--- src/rtl/nrf24_tx_pkg.sv ---
// Shared types for the nRF24 event TX scheduler: FSM states and the one-byte payload layout.
package nrf24_tx_pkg;

  typedef enum logic [1:0] {IDLE, REQ, WAIT, GAP} state_t;

  localparam int unsigned CH_MSB  = 7;
  localparam int unsigned CH_LSB  = 4;
  localparam int unsigned SEQ_MSB = 3;
  localparam int unsigned SEQ_LSB = 1;
  localparam int unsigned LVL_BIT = 0;

  typedef logic [7:0] payload_t;

  function automatic payload_t make_payload(input logic [3:0] ch, input logic [2:0] seq,
                                            input logic lvl);
    payload_t p;
    p                  = '0;
    p[CH_MSB:CH_LSB]   = ch;
    p[SEQ_MSB:SEQ_LSB] = seq;
    p[LVL_BIT]         = lvl;
    return p;
  endfunction

endpackage

--- src/rtl/nrf24_cap_sync_edge.sv ---
// One capture channel: synchroniser, two-way edge detect and a refresh timer while held high.
module nrf24_cap_sync_edge #(
  parameter int unsigned SYNC_STAGES = 2,
  parameter int unsigned REFRESH_CYC = 2000
) (
  input  logic clk,
  input  logic rst,
  input  logic cap,
  input  logic send,
  output logic lvl,
  output logic evt
);

  localparam int unsigned TW = $clog2(REFRESH_CYC + 1);

  logic [SYNC_STAGES-1:0] sync;
  logic                   s_q;
  logic [TW-1:0]          timer;
  logic                   s;
  logic                   edge_det;
  logic                   refresh;

  assign s        = sync[SYNC_STAGES-1];
  assign edge_det = s ^ s_q;
  assign refresh  = s && (timer == TW'(REFRESH_CYC - 1));
  assign lvl      = s;
  assign evt      = edge_det | refresh;

  always_ff @(posedge clk) begin
    if (rst) begin
      sync  <= '0;
      s_q   <= 1'b0;
      timer <= '0;
    end else begin
      sync <= {sync[SYNC_STAGES-2:0], cap};
      s_q  <= s;
      // wrapping on refresh keeps the timer bounded even if the send is delayed
      if (!s || edge_det || send || refresh)
        timer <= '0;
      else
        timer <= timer + 1'b1;
    end
  end

endmodule

--- src/rtl/nrf24_event_tx_scheduler.sv ---
// Multi-channel event scheduler: round-robin one-byte payloads into the nRF24 TX controller
// over a tx_req/tx_done handshake with timeout, requeue and a forced idle gap.
module nrf24_event_tx_scheduler
  import nrf24_tx_pkg::*;
#(
  parameter int unsigned N_CH        = 4,
  parameter int unsigned SYNC_STAGES = 2,
  parameter int unsigned REFRESH_CYC = 2000,
  parameter int unsigned TIMEOUT_CYC = 65535,
  parameter int unsigned GAP_CYC     = 16
) (
  input  logic            clk,
  input  logic            rst,
  input  logic [N_CH-1:0] cap_in,
  output logic            tx_req,
  output logic [7:0]      tx_data,
  input  logic            tx_done,
  output logic            busy,
  output logic [3:0]      cur_ch,
  output logic [7:0]      timeout_cnt
);

  localparam int unsigned CW   = (N_CH > 1) ? $clog2(N_CH) : 1;
  localparam int unsigned MAXC = (TIMEOUT_CYC > GAP_CYC) ? TIMEOUT_CYC : GAP_CYC;
  localparam int unsigned CNTW = $clog2(MAXC + 1);

  logic [N_CH-1:0] lvl, evt, pend, send, requeue;
  logic [2:0]      seq [N_CH];
  logic [CW-1:0]   rr_ptr, grant;
  logic            found, timeout_hit;
  state_t          state;
  logic [CNTW-1:0] cnt;

  for (genvar i = 0; i < N_CH; i++) begin : g_ch
    nrf24_cap_sync_edge #(.SYNC_STAGES(SYNC_STAGES), .REFRESH_CYC(REFRESH_CYC)) u_cap (
      .clk (clk),
      .rst (rst),
      .cap (cap_in[i]),
      .send(send[i]),
      .lvl (lvl[i]),
      .evt (evt[i])
    );
  end

  always_comb begin
    int unsigned idx;
    idx   = 0;
    found = 1'b0;
    grant = '0;
    for (int unsigned k = 0; k < N_CH; k++) begin
      idx = (32'(rr_ptr) + k) % N_CH;
      if (!found && pend[idx]) begin
        found = 1'b1;
        grant = CW'(idx);
      end
    end
  end

  assign timeout_hit = (state == WAIT) && !tx_done && (cnt == CNTW'(TIMEOUT_CYC - 1));

  always_comb begin
    send    = '0;
    requeue = '0;
    if (state == IDLE && found) send[grant] = 1'b1;
    if (timeout_hit) requeue[cur_ch[CW-1:0]] = 1'b1;
  end

  always_ff @(posedge clk) begin
    if (rst) begin
      state       <= IDLE;
      pend        <= '0;
      rr_ptr      <= '0;
      cnt         <= '0;
      tx_req      <= 1'b0;
      tx_data     <= '0;
      busy        <= 1'b0;
      cur_ch      <= '0;
      timeout_cnt <= '0;
      for (int unsigned i = 0; i < N_CH; i++) seq[i] <= '0;
    end else begin
      // a new event on the channel being granted wins over its clear
      pend   <= (pend & ~send) | evt | requeue;
      tx_req <= 1'b0;
      case (state)
        IDLE: begin
          if (found) begin
            state       <= REQ;
            tx_req      <= 1'b1;
            busy        <= 1'b1;
            tx_data     <= make_payload(4'(grant), seq[grant], lvl[grant]);
            seq[grant]  <= seq[grant] + 3'd1;
            cur_ch      <= 4'(grant);
            rr_ptr      <= (grant == CW'(N_CH - 1)) ? '0 : grant + 1'b1;
            cnt         <= '0;
          end
        end
        REQ: begin
          state <= WAIT;
          cnt   <= cnt + 1'b1;
        end
        WAIT: begin
          if (tx_done) begin
            state <= GAP;
            cnt   <= '0;
          end else if (timeout_hit) begin
            state <= GAP;
            cnt   <= '0;
            if (timeout_cnt != 8'hFF) timeout_cnt <= timeout_cnt + 8'd1;
          end else begin
            cnt <= cnt + 1'b1;
          end
        end
        GAP: begin
          if (cnt == CNTW'(GAP_CYC - 1)) begin
            state <= IDLE;
            busy  <= 1'b0;
          end else begin
            cnt <= cnt + 1'b1;
          end
        end
        default: state <= IDLE;
      endcase
    end
  end

endmodule
--- config.mk ---
export PLATFORM = asap7
export DESIGN_NAME = nrf24_event_tx_scheduler
export DESIGN_NICKNAME = d
export VERILOG_FILES = /design/src/rtl/nrf24_tx_pkg.sv /design/src/rtl/nrf24_cap_sync_edge.sv /design/src/rtl/nrf24_event_tx_scheduler.sv
export SDC_FILE = /design/constraint.sdc
export NUM_CORES = 1
export LEC_CHECK = 0
export ABC_AREA = 1
export BUFFER_PORTS_ARGS = -buffer_cell BUFx2_ASAP7_75t_R
export CORE_UTILIZATION = 50
export CORNER = WC
export CTS_BUF_LIST = BUFx4_ASAP7_75t_R BUFx8_ASAP7_75t_R
export DETAILED_ROUTE_END_ITERATION = 8
export PLACE_DENSITY = 0.68
export SYNTH_ARGS = -nofsm -noshare
export SYNTH_HDL_FRONTEND = slang
export SYNTH_SLANG_ARGS = --single-unit
--- constraint.sdc ---
# times in ps, capacitances in fF
create_clock -name clk -period 678 [get_ports clk]
set_clock_uncertainty 10 [all_clocks]
set_input_delay 101.7 -clock clk [delete_from_list [all_inputs] [get_ports clk]]
set_output_delay 101.7 -clock clk [all_outputs]
set_load 10 [all_outputs]
* Yosys cells after proc, flatten, opt, wreduce, memory -nomap -nowiden
Memories as Yosys holds them, arrays and structs flattened.
Cells that the tools add are included.
** Storage, ports and cells
- Bits in registers :: 98
- Bits in writable memories :: 12
- Input port bits :: 7
- Output and inout bits :: 22
- Logic and storage cells :: 160
- Memories kept :: 1
** Cells by class
- Add/subtract/negate cells :: 11
- Magnitude comparators :: 8
- Eq/ne operators :: 15
- Mux-type cells :: 47
- Bitwise logic cells :: 13
- Reductions and logical operators :: 44
** Memory list
- seq :: depth 4, width 3, read ports 1, clocked after Yosys merged registers in 0, write ports 4, line nrf24_event_tx_scheduler.sv:28 : logic [2:0] seq [N_CH];
** Operator list (count)
- 2-to-1 mux 16 bit :: 4
- case mux 16 bit (4 select lines) :: 1
- adder 11 x 1 -> 11 bit (second input constant) :: 4
- == test 11 bit (second input constant) :: 4
- 2-to-1 mux 1 bit :: 20
- 2-to-1 mux 2 bit :: 10
- < comparator 2 x 3 -> 1 bit (second input constant) :: 6
- adder 16 x 1 -> 16 bit (second input constant) :: 1
- == test 16 bit (second input constant) :: 1
- == test 16 x 4 -> 1 bit (second input constant) :: 1
- logical AND 1 bit :: 12
- logical OR 1 bit :: 12
- binary-select mux 1 bit (select 2 bit) :: 5
- adder 8 x 1 -> 8 bit (second input constant) :: 1
- zero test 1 bit :: 8
- 2-to-1 mux 4 bit :: 2
- != test 8 bit (second input constant) :: 1
- bitwise OR 4 bit :: 2
- case mux 2 bit (4 select lines) :: 1
- OR reduction 2 bit :: 4
- == test 2 bit (second input constant) :: 3
- != test 2 bit (second input constant) :: 3
- AND reduction 3 bit :: 2
- adder 2 x 1 -> 2 bit (second input constant) :: 2
- other kinds (18) :: 28

* Longest topological paths before layout
Gate-level depths: netlist of the first run.
- Word-level depth :: 21
- Gate-level depth with buffers :: 16
- Mapped depth without buffers :: 15

* Hierarchy
A second synthesis of the first run with hierarchy kept.
** Unflattened totals
- Cell total of the unflattened synthesis :: 736
- Area total of the unflattened synthesis :: 94.201 µm²
** By module, submodules not included
- nrf24_event_tx_scheduler :: times used 1, cells each 420, area an instance 49.762 µm², sequential area each 15.163 µm²
- nrf24_cap_sync_edge :: times used 4, cells each 79, area an instance 11.110 µm², sequential area each 4.082 µm²

* Worst setup path after synthesis of the first run
OpenSTA, ideal clock, no wires.
- Path kind :: flip-flop to flip-flop
- Start :: reg rr_ptr[0]
- End :: reg g_ch[0].u_cap.timer[6]
- Library setup time :: 28.6 ps
- Arrival time :: 569.0 ps
- Required time :: 639.4 ps
- Slack :: 70.4 ps
- Stages on the path, launching flop included :: 14
- Buffers on the path :: 3
- Period minus slack after synthesis :: 607.6 ps
- Cell sequence :: DFFHQNx1 BUFx12f NAND2x1 OAI21x1 NAND2x2 OAI21x1 NAND2x2 OAI21x1 BUFx6f NAND2x2 OAI21x1 NOR2x2 BUFx6f AND3x4
** On the way
- Word-level cells in the longest chain between the ends :: 20
- Elaborated cells on any way between the ends :: 35
- Those cells by class :: add/sub: 3; order compare: 2; mux: 19; reduce/logical: 11
** Ends and longest elaborated chain
- start, declared :: line nrf24_event_tx_scheduler.sv:29 : logic [CW-1:0] rr_ptr, grant;
- start signal, assigned :: line nrf24_event_tx_scheduler.sv:93 : rr_ptr <= (grant == CW'(N_CH - 1)) ? '0 : grant + 1'b1;
- branches (longest 16 deep; another with < comparator 2 x 3 -> 1 bit)
- 2-to-1 mux 4 bit * :: line nrf24_event_tx_scheduler.sv:64 : if (state == IDLE && found) send[grant] = 1'b1;
- logical OR 1 bit * (2 in a row) :: line nrf24_cap_sync_edge.sv:38 : if (!s || edge_det || send || refresh)
- OR reduction 2 bit (no line) *
- end signal, assigned :: line nrf24_cap_sync_edge.sv:41 : timer <= timer + 1'b1;
- end, declared :: line nrf24_cap_sync_edge.sv:18 : logic [TW-1:0] timer;
Every way passes the cells marked *. The select of a mux whose other input is x is not followed.
A chain may end at the register's enable or synchronous reset.

==> results.yml, run 1 <==
timing:
  max_freq_mhz: 1540
  fin_crit_ps: 649
  tightest_slew_ps: 181
  setup_violations: 0
  hold_viol_final: 0
  holdWs_ps: 14.8
  rsz0062_at_grt: "no"
  fin_crit_sh_pct: 95.7
  drv_slew: 0
  setup-tns-final_ps: 0
  timing.slew.headroom_pct: 43.4
logic_synthesis:
  synthXorXnorAreaFrac_pct: 4.03
  netlist_area_um2: 83.7
  synthCells: 674
  synth_warnings: 1
  synth-compound-area-share_pct: 16.0
  synth_top_area_share_pct: 37.6
  yosysTopAreaCell: "DFFHQNx1"
  synth_seq_cells: 108
  yosys.area_share.adder_pct: 0
  synthDistinctLibCells: 33
  synthTopCellsByArea: "DFFHQNx1, NOR2x1, NAND2x1, AND3x1, INVx1"
  async_reset_ff_share_pct: 0
  ys_seq_area_share_pct: 37.6
  syn_area_per_cell_um2: 0.124
  synth_comb_area_leader: "simple AND/OR/NAND/NOR gates"
  synth_top_flop_cell: "DFFHQNx1"
  synth_simple_gate_area_share_pct: 34.3
die:
  rows: 47
  dieArea_um2: 223
  die_w_um: 14.9
  io_pins: 29
  initial_core_util_pct: 51.1
  fp.dieH_um: 14.9
  core_um2: 164
final_layout:
  layout_commonest_cell: "DFFHQNx1"
  utilization_pct: 54.3
  final_cell_mix: "DFFHQNx1, INVx1, NOR2x1, NAND2x1, AND3x1"
  drive_above_1_share_pct: 23.4
  final_area_um2: 89.0
  diodes: 0
  nets: 708
  syn_to_final_growth_pct: 6.40
routing:
  drt_iter0_drc: 113
  routedWlPerCell_um: 1.67
  firstDrtPassIters: 3
  vias: 5189
  wl_m3_um: 668
  drc: 0
  final_antenna_net_count: 0
  wl_m2_um: 570
  drt-total-wl_mm: 1.34
  via_per_inst: 6.49
  dr_wl_m4_um: 74
setup_path:
  worstPathRequired_ps: 746
  cpMaxStageDelayCell: "DFFHQNx1"
  crit_fanout: 19
  worst_path_largest_cell_delay_ps: 90
  path_common_cell: "OAI21x1"
  arrival_ps: 717
  endpoint_kind: "register"
  worstPathCellList: "BUFx5, XOR2x2, OAI21x1, NAND2x1, NOR2x1, OAI21x1, BUFx6f, NOR2x1, OAI21x1, NAND2x2, NAND3x1, NAND2x2, OAI21x1"
  start_kind: "register"
  r2r_slack_ps: 29
  crit_type: "register to register"
grt:
  first_global_vias: 5032
  grt.busiest_layer: "M2"
  grt_pass1_wl_mm: 2.22
  m2_usage_pct: 16.9
  gr-total-overflow: 0
  use_m4_pct: 2.69
  grt_usage_pct: 7.51
  grt_max_degree: 22
  m3_usage_pct: 15.2
power_and_ir_drop:
  p_int_uw: 282
  p_sw_uw: 237
  switching_share_pct: 45.5
  peakVddDrop_mv: 2.22
  p_clk_share_pct: 14.7
  total_power_uw: 520
  p_seq_share_pct: 36.5
  p_leak_uw: 1.11
  power_density_nw_per_um2: 5850
  combPwrFrac_pct: 48.8
clock_tree:
  cts_sinks: 108
  htreeDepth: 3
  clock-root-buffer: "BUFx4"
  cts_made_buffers: 9
  clk_latency_ps: 101
  cts_tree: "done"
  clkTransAtPathRegs_ps: 49
  hold_buffers: 0
  clk_path_buf_depth: 2
placed_design:
  io_buffers: 24
  place_congestion: 0.577
  dpl-instance-area_um2: 86.7
  hpwl_mm: 1.01
run:
  maxCapViolations: 0
status:
  outcome: "finished, final reports clean"
worst_hold_path:
  hold_class: "input port to register"
[layout make-up]
class / instances / area (um^2)
Clock buffer: 10 / 1.02
Clock inverter: 6 / 0.948
Fill cell: 874 / 74.8
Inverter: 96 / 4.26
Multi-Input combinational cell: 446 / 45.6
Sequential cell: 108 / 31.5
Tap cell: 94 / 2.74
Tie cell: 4 / 0.175
Timing Repair Buffer: 36 / 2.78
[worst paths after layout]
path / startpoint / to / depth (start not counted)
max reg2reg: rr_ptr[0] / seq[3][2] / 13
min reg2reg: g_ch[0].u_cap.sync[0] / g_ch[0].u_cap.sync[1] / 1
min: cap_in[2] / g_ch[2].u_cap.sync[0] / 2
max: rr_ptr[0] / seq[3][2] / 13
[sequential cells by signal, summed over array words and instances, names as in the netlist, 2 cells and up]
register	flops
cnt	16
g_ch.u_cap.s_q	4
g_ch.u_cap.sync	8
g_ch.u_cap.timer	44
pend	4
rr_ptr	2
seq	12
state	2
timeout_cnt	8
tx_data	6
[critical path, delay by kind of cell, from the launching register on]
kind	cells	cell delay (ps)
AOI/OAI and AO/OA	4	134
xor gates and xnor gates	1	73
buffers and inverters	2	117
DFF	1	90
and+or+nand+nor	6	201
[what timing repair did]
| action | in CTS | in global routing |
|---|---|---|
| gates resized for setup | 0 | 4 |
| setup buffers | 0 | 2 |
| endpoints found under the setup margin | 0 | 34 |
[per-layer routing]
metal / up-vias / part of all wire, %
M4: 25 / 5.5
M3: 134 / 50
M1: 2201 / -
M5: 0 / 1.8
M7: - / 0
M2: 2829 / 43
M6: 0 / 0
[cells in the mapped netlist, types with 14 or more instances]
cell type / n
AND2x2: 44
AND3x1: 49
AO21x1: 21
AOI21x1: 21
BUFx2: 14
DFFHQNx1: 108
INVx1: 94
NAND2x1: 77
NOR2x1: 80
OA21x2: 23
OAI21x1: 32
OR3x1: 23
XOR2x2: 20
[power groups by stage]
stage / logic, uW / clock network (uW) / registers (uW)
after global placement: 245 / 0 / 197
after floorplan: 223 / 0 / 194
after global routing: 265 / 82.5 / 191
final: 254 / 76.4 / 190
after CTS: 248 / 78.2 / 190
after detailed placement: 247 / 0 / 197
[kinds of logic (layout without fill, tap and decap cells)]
kind of cell,count (synthesis),in the layout
buf+inv,119,148
other cells,1,4
xor+xnor,21,21
simple gates,308,308
compound gates,117,117
flops,108,108
[through the flow]
step,setup slack (ps),cells
finish,29.5,800
global route,2.15,800
CTS,13.6,798
detailed placement,20.5,782
global placement,30.8,782
floorplan,70.4,677
No activity file was read; power rests on OpenSTA's default activity.
==> run 2, diff against run 1 <==
--- a/config.mk
+++ b/config.mk
@@ -7,11 +7,12 @@
 export LEC_CHECK = 0
 export ABC_AREA = 1
 export BUFFER_PORTS_ARGS = -buffer_cell BUFx2_ASAP7_75t_R
+export CORE_MARGIN = 0.5
 export CORE_UTILIZATION = 50
 export CORNER = WC
 export CTS_BUF_LIST = BUFx4_ASAP7_75t_R BUFx8_ASAP7_75t_R
 export DETAILED_ROUTE_END_ITERATION = 8
-export PLACE_DENSITY = 0.68
+export PLACE_DENSITY = 0.71
 export SYNTH_ARGS = -nofsm -noshare
 export SYNTH_HDL_FRONTEND = slang
 export SYNTH_SLANG_ARGS = --single-unit
==> constraint.sdc (replaced) <==
# times in ps, capacitances in fF
create_clock -name clk -period 520 [get_ports clk]
set_clock_uncertainty 10 [all_clocks]
set_input_delay 78 -clock clk [delete_from_list [all_inputs] [get_ports clk]]
set_output_delay 78 -clock clk [all_outputs]
set_load 10 [all_outputs]
==> results.yml, run 2 (synthesis results as in run 1) <==
status:
  outcome: "complete, but fails checks"
  violations: "negative setup slack"
timing:
  tightest_slew_ps: 218
  fin_crit_sh_pct: 115
  setup_ws_ps: -76.4
  rsz0062_at_grt: "yes"
  fin_crit_ps: 596
  max_freq_mhz: 1680
  hold_viol_final: 0
  timing.slew.headroom_pct: 31.8
  setup_violations: 78
  drv_slew: 0
setup_path:
  crit_type: "register to register"
  path_common_cell: "NAND2x1"
  r2r_end: "seq[1][1]"
  crit_fanout: 8
  cpMaxStageDelayCell: "DFFHQNx1"
  worstReg2RegStart: "rr_ptr[0]"
  r2r_slack_ps: -76
  worstPathRequired_ps: 584
  worst_path_largest_cell_delay_ps: 109
  start_kind: "register"
  worstPathCellList: "BUFx6f, XNOR2x2, NAND2x1, NAND2x1, NAND2x1, NOR2x1, AOI21x1, BUFx6f, OAI21x1, NAND2x2, XOR2x2, OAI22x1"
  arrival_ps: 660
  endpoint_kind: "register"
  rr_worst_depth: 12
placed_design:
  dpl-instance-area_um2: 92.3
  io_buffers: 24
  hpwl_mm: 1.05
  pre_cts_slack_ps: -76.8
  place_congestion: 0.564
final_layout:
  top_regs: "g_ch.u_cap.timer x44, cnt x16, seq x12"
  diodes: 0
  syn_to_final_growth_pct: 16.1
  final_area_um2: 97.1
  layout_commonest_cell: "DFFHQNx1"
  nets: 787
  final_cell_mix: "DFFHQNx1, INVx1, NOR2x1, BUFx2, NAND2x1"
  n_fill_cell: 840
  utilization_pct: 59.5
  largest-register: "g_ch.u_cap.timer"
  largest_reg_flops: 44
  drive_above_1_share_pct: 33.0
die:
  die_w_um: 13.9
  core_um2: 163
  dieArea_um2: 194
  rows: 47
  fp.dieH_um: 13.9
  initial_core_util_pct: 51.3
  io_pins: 29
clock_tree:
  clk_path_buf_depth: 2
  cts_made_buffers: 9
  clkTransAtPathRegs_ps: 45
  clock-root-buffer: "BUFx4"
  htreeDepth: 3
  cts_sinks: 108
  cts_tree: "done"
  clk_latency_ps: 98
routing:
  via_per_inst: 6.31
  wl_m3_um: 708
  drt-total-wl_mm: 1.39
  highest_layer: "M5"
  drc: 0
  routedWlPerCell_um: 1.58
  vias: 5547
  firstDrtPassIters: 3
  drt_iter0_drc: 95
  final_antenna_net_count: 0
  wl_m2_um: 567
  dr_wl_m4_um: 83
power_and_ir_drop:
  power_density_nw_per_um2: 8060
  p_leak_uw: 1.30
  peakVddDrop_mv: 2.95
grt:
  grt_usage_pct: 9.29
  first_global_vias: 5449
  grt_pass1_wl_mm: 2.37
  gr-total-overflow: 0
  grt_max_degree: 27
worst_hold_path:
  hold_path_end: "g_ch[3].u_cap.sync[0]"
  worstHoldStart: "cap_in[3]"
  min_path_cells: 3
  hold_class: "input port to register"
run:
  maxCapViolations: 0
-- run 2: changes by cell type in the layout (fill, tap and decap cells not counted), sizes merged --
cell / change
BUF: +77
INV: +3
CKINVDC: -2
NOR2: +1
-- run 2: final cells by class --
cell class | instances | area [um^2] | share of cell area (%)
timing repair buffer | 114 | 10.1 | 10.5
tap | 94 | 2.74 | 2.82
sequential | 108 | 31.5 | 32.4
clock inverter | 7 | 0.510 | 0.526
tie | 4 | 0.175 | 0.180
clock buffer | 9 | 0.919 | 0.946
inverter | 96 | 4.39 | 4.52
multi-input combinational | 447 | 46.7 | 48.1
-- run 2: worst max-delay path by stage --
stage	to	cells after the start	slack, ps	start
6_report	seq[1][1]	12	-76	rr_ptr[0]
5_1_grt	seq[1][2]	13	-99	rr_ptr[0]
4_1_cts	seq[0][2]	12	-74	rr_ptr[0]
3_5_place_dp	seq[1][2]	13	-77	rr_ptr[0]
3_3_place_gp	seq[3][2]	13	-64	rr_ptr[0]
2_1_floorplan	g_ch[0].u_cap.timer[6]	13	-81	rr_ptr[0]
-- run 2: worst max-delay path, delay by kind of cell (launching register included) --
kind / cells / cell delay, ps
AND/OR/NAND/NOR: 5 / 126
XOR/XNOR: 2 / 121
flip-flops: 1 / 109
AO/OA/AOI/OAI: 3 / 108
buffers and inverters: 2 / 95
-- run 2: timing repair --
action | in CTS | in global routing
resized for setup | 50 | 12
hold endpoints to repair | 7 | 0
setup endpoints to repair | 83 | 84
cloned | 4 | 0
hold buffers | 5 | 0
pin swaps | 35 | 8
setup buffers | 7 | 4
-- run 2: where the power goes --
group	leakage [uW]	total (uW)	internal, uW	switching [uW]
Combinational	1.00	445	188	256
Clock	0.0223	92.2	29.0	63.2
Sequential	0.278	246	229	16.1
-- run 2: per-stage QoR --
stage	instances	setup TNS, ps	power, uW	hold slack (ps)
final	879	-4247	783	22.0
after detailed placement	846	-4288	638	62.1
after CTS	878	-4043	774	16.9
after floorplan	677	-3856	549	61.7
after global routing	879	-5938	810	11.5
after global placement	846	-3722	636	61.8
-- run 2: metal layers --
metal,vias up,global-route usage [%]
M7,-,0
M6,0,0
M5,0,2.25
M4,36,1.99
M3,193,19.3
M2,2958,21.5
M1,2360,-
